[config.mk]
export PLATFORM = ihp-sg13g2
export DESIGN_NAME = control_unit
export DESIGN_NICKNAME = d
export VERILOG_FILES = /design/src/rtl/control_unit.sv
export SDC_FILE = /design/constraint.sdc
export NUM_CORES = 1
export LEC_CHECK = 0
export BUFFER_PORTS_ARGS = -buffer_cell sg13g2_buf_2
export CAP_MARGIN = 25
export CORE_MARGIN = 20
export CORE_UTILIZATION = 55
export DETAILED_ROUTE_END_ITERATION = 7
export PLACE_DENSITY = 0.84
export SYNTH_ARGS = -nofsm -noshare
export SYNTH_HDL_FRONTEND = slang
export SYNTH_SLANG_ARGS = --single-unit
[constraint.sdc]
create_clock -name clk -period 2.14 [get_ports clk]
set_input_delay 0.214 -clock clk [delete_from_list [all_inputs] [get_ports clk]]
set_output_delay 0.214 -clock clk [all_outputs]
set_load 0.1 [all_outputs]
[src/rtl/control_unit.sv]
// control_unit -- instruction sequencer for a basic accumulator machine.
//
// Walks the fetch/decode/execute T-states, decodes the IR latched at the end
// of T2 and emits one-hot datapath and memory strobes for each step.
//
// Ports
//   clk        rising-edge clock
//   i_rst      synchronous active-high reset
//   i_start    begin sequencing from IDLE, or resume from HALT
//   i_ir       datapath IR: [15] I, [14:12] opcode, [11:0] address/register-op
//   i_dr_zero  DR == 0, qualifies the ISZ skip in T6
//   o_*        phase, memory and op-select strobes; o_sc is the T index
//
// state | meaning
// ------+------------------------------------------------------------
// IDLE  | waiting for i_start, all outputs low
// CLR   | one-cycle datapath register clear
// T0    | fetch, address setup
// T1    | fetch, memory read of instruction
// T2    | decode, IR latched at the closing edge
// T3    | register-ref / illegal execute, or indirect address read
// T4    | memory-ref operand access (STA, BUN finish here)
// T5    | ADD/LDA finish, ISZ increment
// T6    | ISZ write-back and conditional skip
// HALT  | stopped after HLT, i_start resumes at T0

module control_unit (
   input  logic        clk,
   input  logic        i_rst,
   input  logic        i_start,
   input  logic [15:0] i_ir,
   input  logic        i_dr_zero,
   output logic        o_clr_reg,
   output logic        o_fetch,
   output logic        o_execute,
   output logic        o_read,
   output logic        o_write,
   output logic        o_is_ind,
   output logic        o_is_dir,
   output logic        o_add,
   output logic        o_load,
   output logic        o_store,
   output logic        o_branch,
   output logic        o_isz,
   output logic        o_clr_ac,
   output logic        o_clr_e,
   output logic        o_comp_ac,
   output logic        o_load_ac,
   output logic        o_cir_r,
   output logic        o_cir_l,
   output logic        o_inc_ac,
   output logic        o_pc_inc,
   output logic        o_ex_done,
   output logic        o_halt,
   output logic        o_illegal,
   output logic [2:0]  o_sc
);

   typedef enum logic [3:0] {
      S_IDLE, S_CLR, S_T0, S_T1, S_T2, S_T3, S_T4, S_T5, S_T6, S_HALT
   } state_t;

   state_t      state;
   logic        ir_i;
   logic [2:0]  ir_op;
   logic [11:0] ir_fld;

   logic op_ill, op_reg, op_add, op_lda, op_sta, op_bun, op_isz, op_hlt;

   always_comb begin
      op_ill = (ir_op == 3'd0) || (ir_op == 3'd5);
      op_reg = (ir_op == 3'd7);
      op_add = (ir_op == 3'd1);
      op_lda = (ir_op == 3'd2);
      op_sta = (ir_op == 3'd3);
      op_bun = (ir_op == 3'd4);
      op_isz = (ir_op == 3'd6);
      // HLT only when no higher-priority register op bit is set; I/O is a NOP
      op_hlt = op_reg && !ir_i && (ir_fld[11:5] == 7'd0) && ir_fld[0];
   end

   always_ff @(posedge clk) begin
      if (i_rst) begin
         state  <= S_IDLE;
         ir_i   <= 1'b0;
         ir_op  <= 3'd0;
         ir_fld <= 12'd0;
      end else begin
         case (state)
            S_IDLE: if (i_start) state <= S_CLR;
            S_CLR:  state <= S_T0;
            S_T0:   state <= S_T1;
            S_T1:   state <= S_T2;
            S_T2: begin
               ir_i   <= i_ir[15];
               ir_op  <= i_ir[14:12];
               ir_fld <= i_ir[11:0];
               state  <= S_T3;
            end
            S_T3: begin
               if (op_hlt)                state <= S_HALT;
               else if (op_reg || op_ill) state <= S_T0;
               else                       state <= S_T4;
            end
            S_T4:   state <= (op_sta || op_bun) ? S_T0 : S_T5;
            S_T5:   state <= op_isz ? S_T6 : S_T0;
            S_T6:   state <= S_T0;
            S_HALT: if (i_start) state <= S_T0;
            default: state <= S_IDLE;
         endcase
      end
   end

   always_comb begin
      o_clr_reg = 1'b0; o_fetch  = 1'b0; o_execute = 1'b0; o_read   = 1'b0;
      o_write   = 1'b0; o_is_ind = 1'b0; o_is_dir  = 1'b0; o_add    = 1'b0;
      o_load    = 1'b0; o_store  = 1'b0; o_branch  = 1'b0; o_isz    = 1'b0;
      o_clr_ac  = 1'b0; o_clr_e  = 1'b0; o_comp_ac = 1'b0; o_load_ac = 1'b0;
      o_cir_r   = 1'b0; o_cir_l  = 1'b0; o_inc_ac  = 1'b0; o_pc_inc = 1'b0;
      o_ex_done = 1'b0; o_halt   = 1'b0; o_illegal = 1'b0; o_sc     = 3'd0;
      case (state)
         S_CLR: o_clr_reg = 1'b1;
         S_T0: begin
            o_sc    = 3'd0;
            o_fetch = 1'b1;
         end
         S_T1: begin
            o_sc    = 3'd1;
            o_fetch = 1'b1;
            o_read  = 1'b1;
         end
         S_T2: o_sc = 3'd2;
         S_T3: begin
            o_sc = 3'd3;
            if (op_ill) begin
               o_illegal = 1'b1;
               o_ex_done = 1'b1;
            end else if (op_reg) begin
               o_execute = 1'b1;
               o_ex_done = 1'b1;
               if (!ir_i) begin
                  if      (ir_fld[11]) o_clr_ac  = 1'b1;
                  else if (ir_fld[10]) o_clr_e   = 1'b1;
                  else if (ir_fld[9])  o_comp_ac = 1'b1;
                  else if (ir_fld[8])  o_load_ac = 1'b1;
                  else if (ir_fld[7])  o_cir_r   = 1'b1;
                  else if (ir_fld[6])  o_cir_l   = 1'b1;
                  else if (ir_fld[5])  o_inc_ac  = 1'b1;
               end
            end else if (ir_i) begin
               o_read   = 1'b1;
               o_is_ind = 1'b1;
            end
         end
         S_T4: begin
            o_sc      = 3'd4;
            o_is_dir  = 1'b1;
            o_execute = 1'b1;
            o_read    = op_add || op_lda || op_isz;
            o_write   = op_sta;
            o_add     = op_add;
            o_load    = op_lda;
            o_store   = op_sta;
            o_branch  = op_bun;
            o_isz     = op_isz;
            o_ex_done = op_sta || op_bun;
         end
         S_T5: begin
            o_sc      = 3'd5;
            o_execute = 1'b1;
            o_add     = op_add;
            o_load    = op_lda;
            o_isz     = op_isz;
            o_ex_done = op_add || op_lda;
         end
         S_T6: begin
            o_sc      = 3'd6;
            o_write   = 1'b1;
            o_execute = 1'b1;
            o_isz     = 1'b1;
            o_ex_done = 1'b1;
            o_pc_inc  = i_dr_zero;
         end
         S_HALT: o_halt = 1'b1;
         default: ;
      endcase
   end

endmodule

* After elaboration in Yosys (flattened, before gate mapping) *
Index checks and enable logic that the tools add are counted.

storage, ports and cells
  output and inout bits = 26
  input bits = 20
  register bits = 20
  logic and storage cells = 126

cells by class
  mux-type cells = 87
  eq/ne operators = 18
  reduce and logical (&&, ||, !) cells = 17

operator list
  operator                                              count
  two-way mux 1 bit                                     74
  one-hot mux 4 bit (9 select lines)                    1
  one-hot mux 3 bit (6 select lines)                    1
  equality test 4 x 3 -> 1 bit (second input constant)  4
  two-way mux 4 bit                                     4
  equality test 3 bit (second input constant)           4
  equality test 4 x 2 -> 1 bit (second input constant)  2
  equality test 4 bit (second input constant)           2
  logical NOT 7 bit                                     1
  equality test 3 x 2 -> 1 bit (second input constant)  2
  two-way mux 3 bit                                     2
  one-hot mux 1 bit (2 select lines)                    3
  OR reduction 2 bit                                    3
  logical OR 1 bit                                      5
  equality test 4 x 1 -> 1 bit (second input constant)  1
  logical NOT 4 bit                                     1
  != test 2 bit (second input constant)                 2
  one-hot mux 1 bit (4 select lines)                    1
  equality test 3 x 1 -> 1 bit (second input constant)  1
  logical AND 1 bit                                     3
  logical NOT 3 bit                                     1
  one-hot mux 1 bit (3 select lines)                    1
  OR reduction 3 bit                                    1
  AND reduction 2 bit                                   1
  logical NOT 1 bit                                     1

* Depth between registers and ports, before layout *
Gate-level depths: netlist of the first run.

  word-level depth = 11
  depth in mapped cells = 6
  depth with buffers taken out = 4

* Worst setup path after synthesis of the first run *
OpenSTA, ideal clock, no wires.

  kind = register to output
  start = register ir_op[2]
  end = output port o_inc_ac
  slack = 0.076 ns
  required time = 1.926 ns
  buffers on the path = 1
  arrival = 1.850 ns
  stages on the path, launching flop included = 6
  cells stage by stage = dfrbpq_1 buf_8 and2_1 and2_1 nand2_2 nor4_1

between the ends
  cells in the longest elaborated chain, start to end = 4
  elaborated cells on any way between the ends = 7
  those cells by class = 2 x eq/ne; 3 x mux; 2 x reduce/logical

ends and longest elaborated chain
  item                                                          RTL line  RTL
  start: declaration                                            65        logic [2:0] ir_op;
  start signal: assignment                                      96        ir_op <= i_ir[14:12];
  equality test 3 bit, or another cell as far along             72        op_reg = (ir_op == 3'd7);
  two-way mux 1 bit / logical OR 1 bit (equally long branches)  138, 71
  two-way mux 1 bit *                                           135       if (op_ill) begin
  two-way mux 1 bit *                                           121       case (state)
  end: declaration                                              51        output logic o_inc_ac,

Mark *: on every way between the ends. The rest lies on a longest branch, timed or not.

* Worst setup path after layout of the first run *
  start = register state[2]
  end = output port o_inc_ac

between the ends
  cells in the longest elaborated chain, start to end = 2

ends and longest elaborated chain
  item                          RTL line  RTL
  start: declaration            63        state_t state;
  start signal: assignment      105       S_T4: state <= (op_sta || op_bun) ? S_T0 : S_T5;
  start signal: assignment      106       S_T5: state <= op_isz ? S_T6 : S_T0;
  equality test 4 x 3 -> 1 bit  121
  two-way mux 1 bit             121

Every way passes these cells.

==> results.py, run 1 <==
metrics = {
    "worst_setup_path": {
        "cp.required_ns": 1.93,
        "crit_path_end_kind": "output pin",
        "crit_start": "state[2]",
        "rrSetupSlack_ns": 0.84,
        "start_kind": "register",
        "crit_type": "reg2out",
        "crit_fanout": 6,
        "r2r_start": "state[2]",
        "worst_r2r_endpoint": "ir_fld[7]",
        "crit_arrival_ns": 1.44,
        "cp-endpoint": "o_inc_ac",
        "reg2reg_depth": 6,
    },
    "clock_tree": {
        "postCtsSetupRepairBufs": 0,
        "htreeDepth": 2,
        "ctsHoldBuffers": 0,
        "clkLatencyLatePin_ns": 0.19,
        "cts.root.buffer_cell": "buf_2",
        "cts_resized": 0,
        "cts_buffer_depth": 2,
        "cts_made_buffers": 5,
        "cts_tree": "built",
        "clkSlewWorstSetupHoldPaths_ns": 0.05,
        "cts.sinks": 16,
    },
    "grt": {
        "antenna_found_initial": 0,
        "grt_max_degree": 9,
        "grt_pass1_wl_um": 7920,
        "overflow": 0,
        "grt_usage_pct": 6.76,
        "grt_pass1_vias": 1262,
    },
    "yosys": {
        "synth_top_area_share_pct": 35.6,
        "synth_top_area_cell": "dfrbpq_1",
        "ys_top_cells_by_area": "dfrbpq_1, nand2_1, a21oi_1",
        "syn_inst": 167,
        "synth_area_sq_um": 2200,
        "syn-mean-instance-area_sq_um": 13.2,
        "seq_area_frac_synth_pct": 35.6,
        "yosys_warnings": 1,
        "ys_ff_latch": 16,
        "synthDistinctLibCells": 29,
    },
    "sta": {
        "period_needed_ns": 1.65,
        "tns_ns": 0,
        "slew_violations": 0,
        "worst_pin_slew_ns": 0.225,
        "fin_worst_skew_ns": 0.00542,
        "fmaxAchievable_mhz": 605,
        "period_share_pct": 77.3,
        "rsz0062_at_grt": "false",
        "timing_hold_violations_final": 0,
        "drv_fanout": 0,
        "slew_headroom_pct": 91.0,
        "finalSetupViolCount": 0,
    },
    "layout": {
        "drive_gt1_share_pct": 21.7,
        "diodes": 0,
        "utilization_pct": 70.5,
        "nets": 252,
        "area_delta_synth_final_pct": 21.7,
    },
    "routing": {
        "vias": 1326,
        "drc": 0,
        "ant_nets": 0,
        "route.final.wire_length_um": 4890,
        "first_iter_violations": 69,
        "detail_route.first_pass.iterations": 4,
        "post_drt_wl_per_cell_um": 21.2,
        "viasPerCell": 5.77,
    },
    "hold_path": {
        "hold_class": "in2reg",
        "hold_start": "i_rst",
    },
    "power_and_ir_drop": {
        "p_leak_uw": 0.0779,
        "power.density_nw_per_um2": 327,
        "ir_worst_vdd_mv": 4.47,
    },
    "place": {
        "hpwl_um": 4110,
        "numPortBuffers": 41,
        "place.gp.congestion": 0.546,
    },
    "floorplan": {
        "fp-row-count": 16,
        "die-height_um": 103,
        "io_pins": 46,
        "dieArea_sq_um": 10700,
        "die_width_um": 103,
        "core_sq_um": 3800,
        "taps": 0,
        "start_util_pct": 57.9,
    },
    "run": {
        "maxCapViolations": 0,
    },
    "run_status": {
        "outcome": "complete, no violations",
    },
}
-- layer usage --
metal	up-vias	share of wire, %	GRT usage [%]	wire, um
Metal1	689	-	-	-
Metal2	587	52	18.3	2530
Metal3	47	43	9.43	2090
Metal4	3	5.3	0.552	257
Metal5	-	0.10	0	5
-- layout by cell type (no fill, tap or decap), drive strengths merged, types with 9 or more instances in the layout --
cell type	netlist	routed
a21oi	22	22
and2	9	9
buf	10	58
dfrbpq	16	16
inv	11	11
nand2	31	31
nor2	11	11
nor4	9	9
tiehi	1	16
-- critical path, cell delays in order (launching register included) --
cell,delay [ns]
dfrbpq_1,0.24
buf_1,0.17
and2_1,0.16
and2_1,0.13
nand2_2,0.10
nor4_1,0.18
buf_2,0.27
-- worst min-delay path by stage --
stage                      endpoint  slack (ns)  depth (start not counted)
final                      ir_op[2]        0.19                          2
after global placement    ir_fld[9]        0.30                          2
after floorplan           ir_fld[5]        0.27                          1
after CTS                 ir_fld[8]        0.18                          3
after global routing      ir_fld[9]        0.17                          3
after detailed placement  ir_fld[0]        0.29                          2
-- metrics by stage --
step           setup WS [ns]  instances  hold WS (ns)  power, uW  cell area [sq um]
5_1_grt                0.311        230         0.167        914               2680
4_1_cts                0.485        230         0.182        878               2680
3_3_place_gp           0.760        225         0.295        763               2630
3_5_place_dp           0.705        225         0.293        769               2630
6_report               0.486        230         0.195        877               2680
2_1_floorplan         0.0763        182         0.267        710               2310
-- state kept, by name, summed over array words and instances (netlist names) --
register and cells:
ir_op 3, state 4, ir_i 1, ir_fld 8
-- final cells by class --
| cell class | instances | area [sq um] |
|---|---|---|
| multi-input cells | 129 | 1220 |
| fillers | 220 | 1120 |
| flip-flops and latches | 16 | 784 |
| repair buffers | 53 | 459 |
| tie cells | 16 | 116 |
| inverters | 11 | 59.9 |
| clock buffers | 5 | 45.4 |
-- cell usage after synthesis, drive strengths merged --
library cell and count:
tiehi 1, or2 3, nand2b 7, nand2 31, o21ai 7, nor2 11, buf 10, nor4 9
inv 11, and3 1, xor2 1, mux2 2, nand3 2, a21oi 22, and4 3, a21o 4
nand3b 4, nor3 6, nor2b 3, or4 1, and2 9, a22oi 3, dfrbpq 16
-- cell families after synthesis --
kind of cell              after synthesis  share of synthesized area, %
AOI/OAI and AO/OA                      36                          15.7
buffers and inverters                  21                          8.90
other                                   1                         0.330
muxes                                   2                          1.65
and+or+nand+nor                        90                          37.2
xor gates and xnor gates                1                         0.659
DFF                                    16                          35.6
-- power by group --
group | total [uW] | switching, uW | internal, uW
clock | 111 | 64.5 | 46.1
sequential | 445 | 15.2 | 430
combinational | 321 | 236 | 84.4
total | 877 | 316 | 561
Power figures use the tool's default switching activity.
==> inputs of run 2 (changes only) <==
--- a/config.mk
+++ b/config.mk
@@ -5,12 +5,13 @@
 export SDC_FILE = /design/constraint.sdc
 export NUM_CORES = 1
 export LEC_CHECK = 0
+export ABC_AREA = 1
 export BUFFER_PORTS_ARGS = -buffer_cell sg13g2_buf_2
 export CAP_MARGIN = 25
 export CORE_MARGIN = 20
-export CORE_UTILIZATION = 55
+export CORE_UTILIZATION = 50
 export DETAILED_ROUTE_END_ITERATION = 7
-export PLACE_DENSITY = 0.84
+export PLACE_DENSITY = 0.8
 export SYNTH_ARGS = -nofsm -noshare
 export SYNTH_HDL_FRONTEND = slang
 export SYNTH_SLANG_ARGS = --single-unit
==> constraint.sdc (replaced) <==
create_clock -name clk -period 1.7 [get_ports clk]
set_input_delay 0.17 -clock clk [delete_from_list [all_inputs] [get_ports clk]]
set_output_delay 0.17 -clock clk [all_outputs]
set_load 0.1 [all_outputs]
==> run 2 against run 1 <==
Compared with the run above:
- cell area is 4.6% lower
- global-route usage is 0.84 points lower
- clock-buffer cell count stayed put
- sequential power is 44% higher
- combinational power is 83% higher
- die area is 1.4% lower
- sequential share of layout area is 1.4 points higher
- clock power is 21% higher
- final cell count is 3.0% lower
- clock skew is 0.0024 ns lower
- wire length is 11% lower
- highest routed layer is now Metal4
==> results.py, run 2 <==
metrics = {
    "yosys": {
        "ys_ff_latch": 16,
        "synthTopCellsByCount": "inv_1, nor2_1, nand2_1, a21oi_1, o21ai_1",
        "ys_top_cells_by_area": "dfrbpq_1, a21oi_1, o21ai_1",
        "yosys_warnings": 1,
        "synth_compound_area_share_pct": 16.8,
        "ys.flop_type": "dfrbpq_1",
        "synth_top_area_share_pct": 40.1,
        "syn_inst": 160,
        "synthDistinctLibCells": 24,
        "synth_top_area_cell": "dfrbpq_1",
        "synth_xor_area_share_pct": 0,
        "synth_area_sq_um": 1960,
        "synth_comb_area_leader": "simple AND/OR/NAND/NOR gates",
        "synth_simple_gate_area_share_pct": 33.4,
        "syn-mean-instance-area_sq_um": 12.2,
        "seq_area_frac_synth_pct": 40.1,
        "yosysMostFrequentCell": "inv_1",
        "yosys-mux-area-fraction_pct": 0,
    },
    "clock_tree": {
        "htreeDepth": 2,
        "cts.root.buffer_cell": "buf_2",
        "clkSlewWorstSetupHoldPaths_ns": 0.05,
        "cts_tree": "built",
        "cts.sinks": 16,
        "cts_buffer_depth": 2,
        "cts_made_buffers": 5,
        "clkLatencyLatePin_ns": 0.18,
    },
    "worst_setup_path": {
        "cp_common_cell": "buf_4",
        "crit_chain": "inv_1 -> nor2_1 -> nand2_2 -> inv_2 -> nand3_1 -> buf_4 -> nor4_2 -> buf_4",
        "start_kind": "register",
        "cp.required_ns": 1.53,
        "cp-endpoint": "o_cir_l",
        "crit_arrival_ns": 1.35,
        "cpPeakStageDelay_ns": 0.24,
        "r2r_start": "state[0]",
        "crit_type": "reg2out",
        "crit_start": "state[0]",
        "rrSetupSlack_ns": 0.54,
        "cp_slowest_cell": "dfrbpq_1",
        "worst_r2r_endpoint": "ir_fld[0]",
        "crit_fanout": 6,
        "reg2reg_depth": 6,
        "crit_path_end_kind": "output pin",
    },
    "floorplan": {
        "fp-row-count": 15,
        "taps": 0,
        "dieArea_sq_um": 10500,
        "die_width_um": 103,
        "core_sq_um": 3510,
        "io_pins": 46,
        "start_util_pct": 55.7,
        "die-height_um": 103,
    },
    "sta": {
        "finalSetupViolCount": 0,
        "slew_violations": 0,
        "fmaxAchievable_mhz": 657,
        "worst_pin_slew_ns": 0.222,
        "tns_ns": 0,
        "period_needed_ns": 1.52,
        "holdWs_ns": 0.193,
        "timing_hold_violations_final": 0,
        "period_share_pct": 89.5,
        "fin_worst_skew_ns": 0.00302,
        "setup_slack_ns": 0.179,
        "slew_headroom_pct": 91.1,
        "drv_fanout": 0,
        "rsz0062_at_grt": "false",
    },
    "hold_path": {
        "hold_class": "in2reg",
    },
    "grt": {
        "grt_pass1_vias": 1151,
        "grt_pass1_wl_um": 6850,
        "grt_usage_pct": 5.91,
        "grt_max_degree": 9,
        "antenna_found_initial": 0,
        "overflow": 0,
    },
    "layout": {
        "n_fill_cell": 175,
        "area_delta_synth_final_pct": 30.7,
        "utilization_pct": 72.8,
        "largest_reg_flops": 8,
        "max_flop_register": "ir_fld",
        "drive_gt1_share_pct": 26.9,
        "final_cell_mix": "buf_2, inv_1, nor2_1",
        "nets": 245,
        "diodes": 0,
        "final_common_cell": "buf_2",
        "reg_top3": "ir_fld x8, state x4, ir_op x3",
    },
    "run_status": {
        "outcome": "complete, no violations",
    },
    "power_and_ir_drop": {
        "p_leak_uw": 0.0731,
        "power.density_nw_per_um2": 532,
        "ir_worst_vdd_mv": 5.82,
    },
    "routing": {
        "ant_nets": 0,
        "route.final.wire_length_um": 4360,
        "detail_route.first_pass.iterations": 4,
        "vias": 1193,
        "first_iter_violations": 66,
        "viasPerCell": 5.35,
        "drc": 0,
        "post_drt_wl_per_cell_um": 19.6,
    },
    "place": {
        "post-place-ws_ns": 0.296,
        "numPortBuffers": 41,
        "place.gp.congestion": 0.528,
        "hpwl_um": 3680,
    },
    "run": {
        "maxCapViolations": 0,
    },
}
## run 2: how the worst min path moves through the flow
stage / start / to / slack (ns) / depth (start not counted)
after floorplan: ir_fld[0] / ir_fld[0] / 0.27 / 2
after global placement: ir_fld[0] / ir_fld[0] / 0.28 / 2
after detailed placement: ir_fld[0] / ir_fld[0] / 0.30 / 2
after CTS: i_ir[12] / ir_op[0] / 0.19 / 3
after global routing: i_ir[10] / ir_fld[10] / 0.17 / 3
final: i_ir[10] / ir_fld[10] / 0.19 / 3
## run 2: cell families after synthesis
family          after synthesis
compound gates               36
buf+inv                      31
flops                        16
other cells                   1
simple gates                 76
## run 2: critical path: cells and delay by family (launching register included)
kind	cells	cell delay, ns
flip-flops	1	0.24
buffers and inverters	4	0.49
AND/OR/NAND/NOR	4	0.45
## run 2: metal layers
layer / wire, um / vias up / global-route usage (%)
Metal1: - / 648 / -
Metal2: 2340 / 526 / 15.2
Metal3: 1950 / 19 / 9.23
Metal4: 79 / 0 / 0
Metal5: 0 / - / 0
## run 2: layout make-up
cell class	count	area [sq um]	share of cell area, %
clock buffers	5	45.4	1.77
inverters	28	161	6.32
multi-input cells	112	1020	39.8
flip-flops and latches	16	784	30.7
tie cells	16	116	4.54
repair buffers	46	432	16.9
## run 2: power breakdown
group,internal [uW],switching (uW)
Combinational,137,449
Clock,58.0,76.1
Sequential,596,44.4
Total,791,570
## run 2: repair_timing
action                                  in CTS  in global routing
hold buffers                                 0                  0
resized for setup                            0                  3
setup buffers                                0                  1
endpoints found under the setup margin       0                  3
## run 2: through the flow
stage	total power (uW)	cell area, sq um	std cells
3_3_place_gp	1220	2480	217
3_5_place_dp	1230	2480	217
5_1_grt	1430	2560	223
6_report	1360	2560	223
4_1_cts	1360	2530	222
2_1_floorplan	1100	2100	175
